==> src/rtl/msg_scroller_pkg.sv <==
// Shared constants and state encoding for the message scroller.
package msg_pkg;

  localparam int ADR_W = 5;
  // Window index width: one bit wider than the ROM address so pos+i never truncates.
  localparam int IDX_W = ADR_W + 1;

  localparam logic [7:0] BLANK_CHAR = 8'h20;

  typedef logic [1:0] state_t;
  localparam state_t IDLE   = 2'd0;
  localparam state_t FETCH  = 2'd1;
  localparam state_t SCROLL = 2'd2;

endpackage

==> src/rtl/msg_scroller_scroll_timer.sv <==
// Enable-gated divide-by-DIV counter; emits a one-tick step pulse at terminal count.
module scroll_timer #(
  parameter int DIV = 8
) (
  input  logic CLK,
  input  logic reset_n,
  input  logic enable,
  input  logic clr,
  output logic step
);

  localparam int CNT_W = (DIV > 1) ? $clog2(DIV) : 1;

  logic [CNT_W-1:0] cnt_q, cnt_d;

  assign step = enable && !clr && (cnt_q == CNT_W'(DIV - 1));

  always_comb begin
    cnt_d = cnt_q;
    if (clr || step) begin
      cnt_d = '0;
    end else if (enable) begin
      cnt_d = cnt_q + 1'b1;
    end
  end

  always_ff @(posedge CLK or negedge reset_n) begin
    if (!reset_n) begin
      cnt_q <= '0;
    end else begin
      cnt_q <= cnt_d;
    end
  end

endmodule

==> src/rtl/msg_scroller.sv <==
// Loads a message from the ROM sequencer into a buffer, then scrolls a DIGITS-wide window
// across it. Define MSG_SCROLLER_GAP_EN to insert a DIGITS-wide blank gap between repeats.
module msg_scroller
  import msg_pkg::*;
#(
  parameter int DATA_W     = 8,
  parameter int DEPTH      = 32,
  parameter int DIGITS     = 4,
  parameter int SCROLL_DIV = 8
) (
  input  logic                     CLK,
  input  logic                     reset_n,
  input  logic                     enable,
  input  logic                     start,
  input  logic                     stop,
  input  logic [ADR_W-1:0]         msg_len,
  input  logic [DATA_W-1:0]        rom_data,
  input  logic                     rom_done,
  output logic                     read_ROM,
  output logic [ADR_W-1:0]         adr_limit,
  output logic [DIGITS*DATA_W-1:0] disp,
  output logic                     busy,
  output logic                     loaded,
  output logic                     err
);

  localparam logic [DATA_W-1:0]        BLANK     = DATA_W'(BLANK_CHAR);
  localparam logic [DIGITS*DATA_W-1:0] BLANK_ALL = {DIGITS{BLANK}};

  state_t                   state_q, state_d;
  logic [ADR_W-1:0]         len_q, len_d;
  logic [ADR_W-1:0]         adr_q, adr_d;
  logic [ADR_W-1:0]         wr_ptr_q, wr_ptr_d;
  logic                     rd_q, rd_d;
  logic                     fill_q, fill_d;
  logic                     err_q, err_d;
  logic [IDX_W-1:0]         pos_q, pos_d;
  logic [DIGITS*DATA_W-1:0] disp_q, disp_d;
  logic [IDX_W-1:0]         period;
  logic [DIGITS*DATA_W-1:0] win;
  logic [DATA_W-1:0]        mem [DEPTH];
  logic                     do_load, wr_en, timer_clr, step;

  assign do_load   = enable && start && !stop && (state_q == IDLE || state_q == SCROLL);
  assign timer_clr = (state_q != SCROLL) || (enable && (start || stop));

`ifdef MSG_SCROLLER_GAP_EN
  assign period = IDX_W'(len_q) + IDX_W'(DIGITS + 1);
`else
  assign period = IDX_W'(len_q) + IDX_W'(1);
`endif

  scroll_timer #(
    .DIV (SCROLL_DIV)
  ) u_timer (
    .CLK     (CLK),
    .reset_n (reset_n),
    .enable  (enable),
    .clr     (timer_clr),
    .step    (step)
  );

  // Indices past the message end only occur with the gap enabled; they read as blanks.
  for (genvar gi = 0; gi < DIGITS; gi++) begin : g_win
    logic [IDX_W-1:0] idx;
    assign idx = (pos_q + IDX_W'(gi)) % period;
    assign win[(DIGITS-gi)*DATA_W-1 -: DATA_W] =
      (idx > IDX_W'(len_q)) ? BLANK : mem[idx[ADR_W-1:0]];
  end

  always_comb begin
    state_d  = state_q;
    len_d    = len_q;
    adr_d    = adr_q;
    rd_d     = rd_q;
    wr_ptr_d = wr_ptr_q;
    fill_d   = fill_q;
    err_d    = err_q;
    pos_d    = pos_q;
    wr_en    = 1'b0;
    if (do_load) begin
      state_d  = FETCH;
      len_d    = msg_len;
      adr_d    = msg_len;
      rd_d     = 1'b1;
      wr_ptr_d = '0;
      fill_d   = 1'b1;
      err_d    = 1'b0;
    end else if (enable) begin
      case (state_q)
        FETCH: begin
          if (stop) begin
            state_d = IDLE;
            rd_d    = 1'b0;
          end else if (fill_q) begin
            fill_d = 1'b0;
          end else begin
            wr_en    = 1'b1;
            wr_ptr_d = wr_ptr_q + 1'b1;
            if (wr_ptr_q == len_q) begin
              state_d = SCROLL;
              rd_d    = 1'b0;
              pos_d   = '0;
              err_d   = !rom_done;
            end
          end
        end
        SCROLL: begin
          if (stop) begin
            state_d = IDLE;
          end else if (step) begin
            pos_d = (pos_q == period - 1'b1) ? '0 : pos_q + 1'b1;
          end
        end
        default: ;
      endcase
    end
    disp_d = (state_q == SCROLL && !(enable && stop)) ? win : BLANK_ALL;
  end

  always_ff @(posedge CLK or negedge reset_n) begin
    if (!reset_n) begin
      state_q  <= IDLE;
      len_q    <= '0;
      adr_q    <= '0;
      wr_ptr_q <= '0;
      rd_q     <= 1'b0;
      fill_q   <= 1'b0;
      err_q    <= 1'b0;
      pos_q    <= '0;
      disp_q   <= BLANK_ALL;
    end else begin
      state_q  <= state_d;
      len_q    <= len_d;
      adr_q    <= adr_d;
      wr_ptr_q <= wr_ptr_d;
      rd_q     <= rd_d;
      fill_q   <= fill_d;
      err_q    <= err_d;
      pos_q    <= pos_d;
      disp_q   <= disp_d;
    end
  end

  always_ff @(posedge CLK) begin
    if (wr_en) begin
      mem[wr_ptr_q] <= rom_data;
    end
  end

  assign read_ROM  = rd_q;
  assign adr_limit = adr_q;
  assign disp      = disp_q;
  assign busy      = (state_q == FETCH);
  assign loaded    = (state_q == SCROLL);
  assign err       = err_q;

endmodule
==> config.mk <==
export PLATFORM = asap7
export DESIGN_NAME = msg_scroller
export DESIGN_NICKNAME = d
export VERILOG_FILES = /design/src/rtl/msg_scroller_pkg.sv /design/src/rtl/msg_scroller_scroll_timer.sv /design/src/rtl/msg_scroller.sv
export SDC_FILE = /design/constraint.sdc
export NUM_CORES = 1
export LEC_CHECK = 0
export ABC_AREA = 1
export BUFFER_PORTS_ARGS = -buffer_cell BUFx2_ASAP7_75t_R
export CAP_MARGIN = 25
export CORE_ASPECT_RATIO = 1.75
export CORE_MARGIN = 1.5
export CORE_UTILIZATION = 65
export CORNER = BC
export CTS_CLUSTER_SIZE = 12
export DETAILED_ROUTE_END_ITERATION = 8
export PLACE_DENSITY = 0.82
export RECOVER_POWER = 100
export SYNTH_ARGS = -nofsm -noshare
export SYNTH_HDL_FRONTEND = slang
export SYNTH_SLANG_ARGS = --single-unit
==> constraint.sdc <==
# times in ps, capacitances in fF
create_clock -name CLK -period 880 [get_ports CLK]
set_input_delay 220 -clock CLK [delete_from_list [all_inputs] [get_ports CLK]]
set_output_delay 220 -clock CLK [all_outputs]
set_load 1 [all_outputs]
==> results.toml, run 1 <==
[timing]
finalSetupViolations = 0
fin_crit_ps = 876
tightest_slew_ps = 231
fmax_ghz = 1.14
final_max_slew_viol_count = 0
layout_setup_ws_ps = 3.92
relSlewSlack_pct = 27.8
finalClockSkew_ps = 10.6
hold_violations = 0
period_share_pct = 99.6

[cts]
htreeDepth = 1
clk_root_buffer_cell = "BUFx8"
cts.path.max_buffers = 3
hold_buffers = 0
clk_pin_slew_ps = 13
numCtsBuffers = 29
numClockSinks = 312
cts_tree = "done"
worstSkewPairLatency_ps = 82

[drt]
firstDrtPassIters = 4
drt_wl_total_um = 15500
routed_via_density = 8.94
wl_m4_um = 2160
wl_m3_um = 8060
vias = 42984
m2Wirelength_um = 3740
final_antenna_net_count = 0
drcViolationCount = 0
wire_per_inst_um = 3.22
dr.first_iter.drc_count = 938

[grt]
grt_pass1_wl_um = 22300
gr-total-overflow = 0
grt_max_degree = 80
track_usage_pct = 18.5
first_global_vias = 37494

[yosys]
yosysSeqAreaShare_pct = 18.7
synthDistinctLibCells = 40
synth.avg_cell_area_um2 = 0.114
syn-cell-area_um2 = 514
synth_cells = 4521
synth_warnings = 1
ys_ff_latch = 312

[cells_and_area]
drive_above_1_share_pct = 11.1
area_growth_syn_to_layout_pct = 3.77
diodes = 0
nets = 4556
fin_cells = 4807

[placed_design]
dp_slack_ps = -30.0
hpwl_um = 11000
buffer_ports.inserted = 59
place_congestion = 0.674
dp_cells = 4686

[setup_path]
cp.arrival_ps = 940
crit_slowest_cell = "DFFASRHQNx1"
worstSetupStartpointType = "flop"
crit_type = "flop to flop"
setup.worst_path.end_class = "flop"
slowest_delay_ps = 56
path_common_cell = "AOI21x1"
critPathMaxFanout = 64
crit_required_ps = 944

[outcome]
outcome = "finished clean"

[die]
die_area_um2 = 975
die_w_um = 24.3
coreArea_um2 = 785
die_h_um = 40.2
rows = 137
start_util_pct = 65.5
boundaryPins = 60

[flow_run]
maxCapViolations = 0

[hold_path]
min_path_type = "flop to flop"
==> final timing paths <==
check                      cells past startpoint              endpoint  slack [ps]                  from
min in group asynchronous                      1  pos_q[4]$_DFFE_PN0P_         157               reset_n
min reg2reg                                    3       err$_DFFE_PN0P_          47       err$_DFFE_PN0P_
min                                            3       err$_DFFE_PN0P_          47       err$_DFFE_PN0P_
max                                           38     disp[0]$_DFF_PN0_           4  pos_q[2]$_DFFE_PN0P_
max reg2reg                                   38     disp[0]$_DFF_PN0_           4  pos_q[2]$_DFFE_PN0P_
max in group asynchronous                      2    disp[15]$_DFF_PN0_         615               reset_n
==> layer usage <==
metal	track usage [%]	up-vias	part of all wire [%]
M5	10.1	37	9.2
M2	33.4	23044	24
M3	40.7	4041	52
M6	0.0190	14	0.27
M7	0.215	-	0.15
M4	5.18	781	14
M1	-	15067	-
==> through the flow <==
stage	setup TNS, ps	area, um^2	util [%]	hold slack [ps]
after floorplan	0	516	-	46.1
after global placement	-159	515	65.6	46.2
after detailed placement	-363	515	65.6	46.4
after CTS	0	527	67.1	46.8
after global routing	-50.1	533	67.9	48.1
final	0	533	67.9	47.0
==> cells in the final DEF (no fill, tap or decap), types with 5 or more instances in the layout <==
cell type,instances
NOR3x2,7
INVx1,446
INVx2,17
AND3x1,28
XNOR2x2,6
AND2x2,29
OR4x1,6
TIEHIx1,56
AOI211x1,10
NAND2x1,430
XOR2x2,45
NAND3x1,69
NAND2x2,12
DFFHQNx1,256
OA21x2,18
AOI21x1,757
DFFASRHQNx1,56
NOR2x1,410
AO22x1,9
NOR3x1,22
BUFx3,167
FAx1,17
NOR2x2,18
BUFx16f,26
OR2x2,7
BUFx6f,45
BUFx2,77
OAI21x1,1153
INVx3,5
AO21x1,294
==> registers in the layout, indices dropped and copies added (netlist names) <==
register and count:
u_timer.cnt_q 3, read_ROM 1, wr_ptr_q 5, adr_limit 5, mem 256, disp 32, state_q 2, fill_q 1
err 1, pos_q 6
==> worst max-delay path, delay by kind of cell (launching register included) <==
| family | cells | cell delay (ps) |
|---|---|---|
| AOI/OAI and AO/OA | 15 | 277 |
| xor gates and xnor gates | 1 | 30 |
| adders and majority gates | 3 | 91 |
| buffers and inverters | 7 | 126 |
| DFF | 1 | 56 |
| and+or+nand+nor | 12 | 197 |
==> timing repair <==
action                                 in CTS  in global routing
setup buffers                              10                 64
endpoints found under the hold margin       0                  0
pin swaps                                   6                 23
setup endpoints to repair                  26                 32
gates cloned                                2                  1
resized for setup                           3                 19
==> synthesized netlist by cell type <==
master	number	share of area, %
BUFx4f	16	0.36
AO21x1	294	5.0
OAI21x1	1153	26
OA21x2	18	0.36
BUFx5	1	0.023
INVx3	2	0.028
NOR3x1	29	0.90
AOI22x1	2	0.057
DFFHQNx1	256	15
AO22x1	9	0.23
NAND3x1	69	2.2
TIEHIx1	1	0.0085
MAJx2	2	0.051
BUFx3	91	1.5
OR3x1	1	0.017
DFFASRHQNx1	56	4.1
XNOR2x2	6	0.19
NAND3x2	2	0.11
INVx4	3	0.051
AND2x2	29	0.49
INVx2	23	0.26
AOI211x1	10	0.34
BUFx6f	21	0.60
NAND2x1	438	7.5
OR2x2	7	0.12
INVx1	444	3.8
AO32x1	3	0.068
AND3x1	28	0.48
OA211x2	2	0.045
NAND2x2	4	0.11
XOR2x2	45	1.4
FAx1	17	0.68
NOR2x1	415	7.1
AND5x1	2	0.045
NOR2x2	10	0.28
AND4x1	4	0.079
BUFx2	244	3.5
OR5x1	1	0.023
AOI21x1	757	17
OR4x1	6	0.12
==> cells by family (layout without fill, tap and decap cells) <==
kind of cell	count (synthesis)	after routing	share of synthesized area (%)
AOI/OAI and AO/OA	2248	2248	49.4
and+or+nand+nor	1045	1048	19.5
buffers and inverters	845	799	10.1
DFF	312	312	18.7
xor gates and xnor gates	51	51	1.59
adders and majority gates	19	19	0.726
other	1	56	0.00851
==> final cells by class <==
class	count	area (um^2)
tie	56	2.45
tap	274	7.99
sequential	312	95.9
fill	4383	252
timing repair buffer	283	27.3
clock buffer	43	9.89
multi-input combinational	3366	368
clock inverter	1	0.437
inverter	472	21.2
Power of run 1 is left out: the tool's default activity adds up to more than one toggle a clock period on the data nets, which glitch-free logic cannot reach.
==> run 2: changes to the inputs <==
--- a/config.mk
+++ b/config.mk
@@ -16,5 +16,5 @@
 export DETAILED_ROUTE_END_ITERATION = 8
 export PLACE_DENSITY = 0.82
-export RECOVER_POWER = 100
+export RECOVER_POWER = 50
 export SYNTH_ARGS = -nofsm -noshare
 export SYNTH_HDL_FRONTEND = slang
==> constraint.sdc (replaced) <==
# times in ps, capacitances in fF
create_clock -name CLK -period 880 [get_ports CLK]
set_input_delay 176 -clock CLK [delete_from_list [all_inputs] [get_ports CLK]]
set_output_delay 176 -clock CLK [all_outputs]
set_load 1 [all_outputs]
==> run 2 against run 1 <==
Net effect: the run now ends with max-slew violations, negative setup slack unresolved; final cell count fell by 0.29%; non-clock buffer count is 14 lower; first-iteration DRC count is 18% lower; setup slack worse by 20 ps; hold slack gained 1.0 ps; wire length down 0.28%; die area stayed put; fmax decreased by 2.2%; register-to-register slack got worse by 20 ps; critical path depth is the same; design area shrank 0.28%; global-route usage is essentially flat; highest routed layer unchanged.
==> results.toml, run 2 (synthesis results as in run 1) <==
[setup_path]
setup.worst_path.end_class = "flop"
critPathMaxFanout = 79
crit_slowest_cell = "DFFASRHQNx1"
crit_type = "flop to flop"
cp.arrival_ps = 966
crit_required_ps = 950
slowest_delay_ps = 55
path_common_cell = "AOI21x1"
worstSetupStartpointType = "flop"

[timing]
final_max_slew_viol_count = 24
layout_setup_ws_ps = -16.2
finalClockSkew_ps = 10.4
whs_ps = 48.1
period_share_pct = 102
finalSetupViolations = 5
relSlewSlack_pct = -16.0
fin_crit_ps = 896
fmax_ghz = 1.12
tightest_slew_ps = 371
hold_violations = 0
rsz0062_at_grt = "true"

[drt]
routed_via_density = 8.86
final_antenna_net_count = 0
wl_m3_um = 8110
wire_per_inst_um = 3.22
dr.first_iter.drc_count = 765
firstDrtPassIters = 4
m2Wirelength_um = 3750
vias = 42450
wl_m4_um = 2090
drcViolationCount = 0
drt_wl_total_um = 15400

[hold_path]
min_path_type = "flop to flop"

[outcome]
violations = "max-slew violations, negative setup slack"
outcome = "finished, violations left"

[cells_and_area]
top_register = "mem"
drive_above_1_share_pct = 10.8
area_growth_syn_to_layout_pct = 3.48
largest_register_ffs = 256
fill_cells = 4344
layout_commonest_cell = "OAI21x1"
nets = 4542
diodes = 0
mostFrequentLayoutCells = "1,153 x OAI21x1, 757 x AOI21x1, 444 x INVx1"

[die]
rows = 137
die_h_um = 40.2
start_util_pct = 65.5
die_area_um2 = 975
coreArea_um2 = 785
boundaryPins = 60
die_w_um = 24.3

[cts]
clk_pin_slew_ps = 11
numClockSinks = 312
worstSkewPairLatency_ps = 82
cts_tree = "done"
htreeDepth = 1
hold_buffers = 0
numCtsBuffers = 29
clk_root_buffer_cell = "BUFx8"
cts.path.max_buffers = 3

[grt]
gr-total-overflow = 0
grt_pass1_wl_um = 22300
grt_max_degree = 80
track_usage_pct = 18.4
first_global_vias = 37810

[placed_design]
place_congestion = 0.685
buffer_ports.inserted = 59
hpwl_um = 11100

[flow_run]
maxCapViolations = 0
run 2: stage by stage:
step,setup TNS [ps],cell area [um^2],instances,util [%],worst slack [ps]
3_5_place_dp,-403,515,4686,65.6,-26.6
2_1_floorplan,0,516,4576,-,51.1
4_1_cts,0,527,4742,67.1,1.35
3_3_place_gp,-154,515,4684,65.6,-14.7
5_1_grt,0,532,4793,67.7,1.78
6_report,-69.5,532,4793,67.7,-16.2
run 2: critical path, delay by kind of cell, from the launching register on:
family,cells,cell delay [ps]
fa+ha+maj,4,76
flops,1,55
simple gates,8,139
buf+inv,7,113
compound gates,18,353
xor+xnor,1,25
run 2: layer usage:
| layer | part of all wire, % | vias to the layer above | global-route usage (%) |
|---|---|---|---|
| M7 | 0.50 | - | 0.725 |
| M6 | 0.35 | 27 | 0.108 |
| M5 | 8.6 | 54 | 9.79 |
| M4 | 14 | 758 | 4.87 |
| M3 | 53 | 3776 | 41.0 |
| M2 | 24 | 22794 | 33.1 |
| M1 | - | 15041 | - |
run 2: cell type report:
class | instances | area (um^2) | share of cell area (%)
Inverter | 472 | 21.3 | 4.01
Sequential cell | 312 | 95.9 | 18.0
Clock buffer | 43 | 9.89 | 1.86
Tap cell | 274 | 7.99 | 1.50
Tie cell | 56 | 2.45 | 0.461
Clock inverter | 1 | 0.437 | 0.0822
Timing Repair Buffer | 269 | 25.6 | 4.82
Multi-Input combinational cell | 3366 | 368 | 69.2
run 2: worst paths after layout:
kind | startpoint | end | slack [ps] | cells after the start
setup / recovery | pos_q[3]$_DFFE_PN0P_ | disp[12]$_DFF_PN0_ | -16 | 38
hold / removal | read_ROM$_DFFE_PN0P_ | read_ROM$_DFFE_PN0P_ | 48 | 2
setup reg to reg | pos_q[3]$_DFFE_PN0P_ | disp[12]$_DFF_PN0_ | -16 | 38
hold reg to reg | read_ROM$_DFFE_PN0P_ | read_ROM$_DFFE_PN0P_ | 48 | 2
max in group asynchronous | reset_n | disp[25]$_DFF_PN0_ | 655 | 2
min in group asynchronous | reset_n | pos_q[4]$_DFFE_PN0P_ | 115 | 1
run 2: repair_timing:
item	CTS	global route
setup buffers	9	51
cloned	3	0
resized for setup	9	14
endpoints found under the setup margin	29	32
pin swaps	7	27
Power of run 2 is left out for the same reason.
==> run 3: changes to the inputs <==
CORE_UTILIZATION = 55   (was 65)
PLACE_DENSITY = 0.71   (was 0.82)
==> run 3 against run 2 <==
Net effect: the run still ends with max-slew violations, negative setup slack unresolved; sequential share of layout area about the same; flip-flop and latch count unchanged; setup slack improved by 4.8 ps; first-iteration DRC count decreased by 12%; clock skew increased by 5.4 ps; critical path depth decreased by 1; non-clock buffer count decreased by 10; wire length increased by 3.9%; utilization decreased by 10 points; design area about the same; global-route usage decreased by 1.9 points; via count decreased by 0.22%.
==> results.toml, run 3 (synthesis results as in run 1) <==
[die]
boundaryPins = 60
die_h_um = 43.4
die_area_mm2 = 0.00113
coreArea_um2 = 928
die_w_um = 26.1
rows = 149
start_util_pct = 55.4

[setup_path]
r2r-start = "adr_limit[0]$_DFFE_PN0P_"
crit_buf_inv = 10
slowest_delay_ps = 49
rr_endpoint = "disp[0]$_DFF_PN0_"
startpoint = "adr_limit[0]$_DFFE_PN0P_"
path_common_cell = "OAI21x1"
critPathTopFamily = "compound AO/OA/AOI/OAI gates"
worstSetupEndpoint = "disp[0]$_DFF_PN0_"
setup.worst_path.end_class = "flop"
critPathMaxFanout = 105
crit_slowest_cell = "DFFASRHQNx1"
rrSetupSlack_ps = -11
worstSetupStartpointType = "flop"
crit_required_ps = 950
ff2ff_path_depth = 37
path_depth = 37
cp.arrival_ps = 961
crit_type = "flop to flop"

[cells_and_area]
area_growth_syn_to_layout_pct = 3.57
fin_cells = 4802
mostFrequentLayoutCells = "1,153 x OAI21x1, 757 x AOI21x1, 443 x INVx1"
stdcell_area_um2 = 532
top_register = "mem"
diodes = 0
layout_commonest_cell = "OAI21x1"
nets = 4529
largest_register_ffs = 256
drive_above_1_share_pct = 10.7

[timing]
final_max_slew_viol_count = 60
finalSetupViolations = 7
fmax_ghz = 1.12
hold_violations = 0
relSlewSlack_pct = -20.5
finalClockSkew_ps = 15.9
tightest_slew_ps = 386
layout_setup_ws_ps = -11.4
fin_crit_ps = 891
period_share_pct = 101

[placed_design]
hpwl_um = 11700
buffer_ports.inserted = 59
dp_cells = 4682
dp_slack_ps = -12.0
place_congestion = 0.652
placed_area_um2 = 514

[drt]
wire_per_inst_um = 3.34
final_antenna_net_count = 0
firstDrtPassIters = 4
routed_via_density = 8.82
drcViolationCount = 0
drt_wl_total_um = 16000
dr.first_iter.drc_count = 670
vias = 42358

[hold_path]
min_path_type = "flop to flop"
holdCritStartpoint = "err$_DFFE_PN0P_"

[grt]
grt_pass1_wl_um = 22900
gr-total-overflow = 0
grt_max_degree = 106
first_global_vias = 36673
track_usage_pct = 16.5

[cts]
clk_pin_slew_ps = 11
clk_root_buffer_cell = "BUFx8"
htreeDepth = 1
cts_tree = "done"
numClockSinks = 312
numCtsBuffers = 29
hold_buffers = 0
worstSkewPairLatency_ps = 86
cts.path.max_buffers = 3

[outcome]
outcome = "finished, violations left"
violations = "max-slew violations, negative setup slack"

[flow_run]
maxCapViolations = 0
## run 3: cell types whose count changed in the layout (fill, tap and decap cells not counted), moves of 2 or more
cell	before	now
AND2x2	27	29
AND2x4	2	0
BUFx16f	26	29
BUFx24	0	2
BUFx3	162	145
BUFx4f	1	3
INVx3	4	6
NOR2x1	410	405
NOR2x2	18	20
## run 3: worst reg2reg max path: cells and delay by family (launching register included)
family / cells / stage delay [ps]
AND/OR/NAND/NOR: 10 / 190
AO/OA/AOI/OAI: 14 / 371
buffers and inverters: 10 / 186
adder cells (fa/ha/maj): 3 / 80
flip-flops: 1 / 49
## run 3: how the worst min path moves through the flow
stage | to | slack (ps) | cells after the start
6_report | err$_DFFE_PN0P_ | 47 | 3
5_1_grt | err$_DFFE_PN0P_ | 49 | 3
4_1_cts | err$_DFFE_PN0P_ | 46 | 3
3_5_place_dp | err$_DFFE_PN0P_ | 46 | 3
3_3_place_gp | err$_DFFE_PN0P_ | 46 | 3
2_1_floorplan | err$_DFFE_PN0P_ | 46 | 3
## run 3: layer usage
layer | track usage [%] | routed length [um]
M3 | 37.4 | 8650
M7 | 0.425 | 46
M6 | 0.0165 | 9
M4 | 2.82 | 1670
M2 | 30.3 | 4300
M5 | 8.77 | 1360
## run 3: final cells by class
cell class	instances	area [um^2]
fill	5375	395
multi-input combinational	3363	368
sequential	312	95.9
timing repair buffer	259	26.0
inverter	472	21.3
clock buffer	41	9.74
tap	298	8.69
tie	56	2.45
clock inverter	1	0.146
## run 3: through the flow
stage / TNS [ps] / util [%] / hold WS (ps)
floorplan: 0 / - / 46.1
global placement: -9.37 / 55.3 / 45.9
detailed placement: -107 / 55.4 / 45.8
CTS: 0 / 56.6 / 46.3
global route: -2.37 / 57.4 / 48.7
finish: -59.3 / 57.4 / 46.5
## run 3: repair_timing
item                                    CTS  global route
setup buffers                            12            65
hold endpoints to repair                  0             0
cloned                                    0             1
pin swaps                                 7            71
gates resized for setup                  14            12
endpoints found under the setup margin   30            32
Power of run 3 is left out for the same reason.
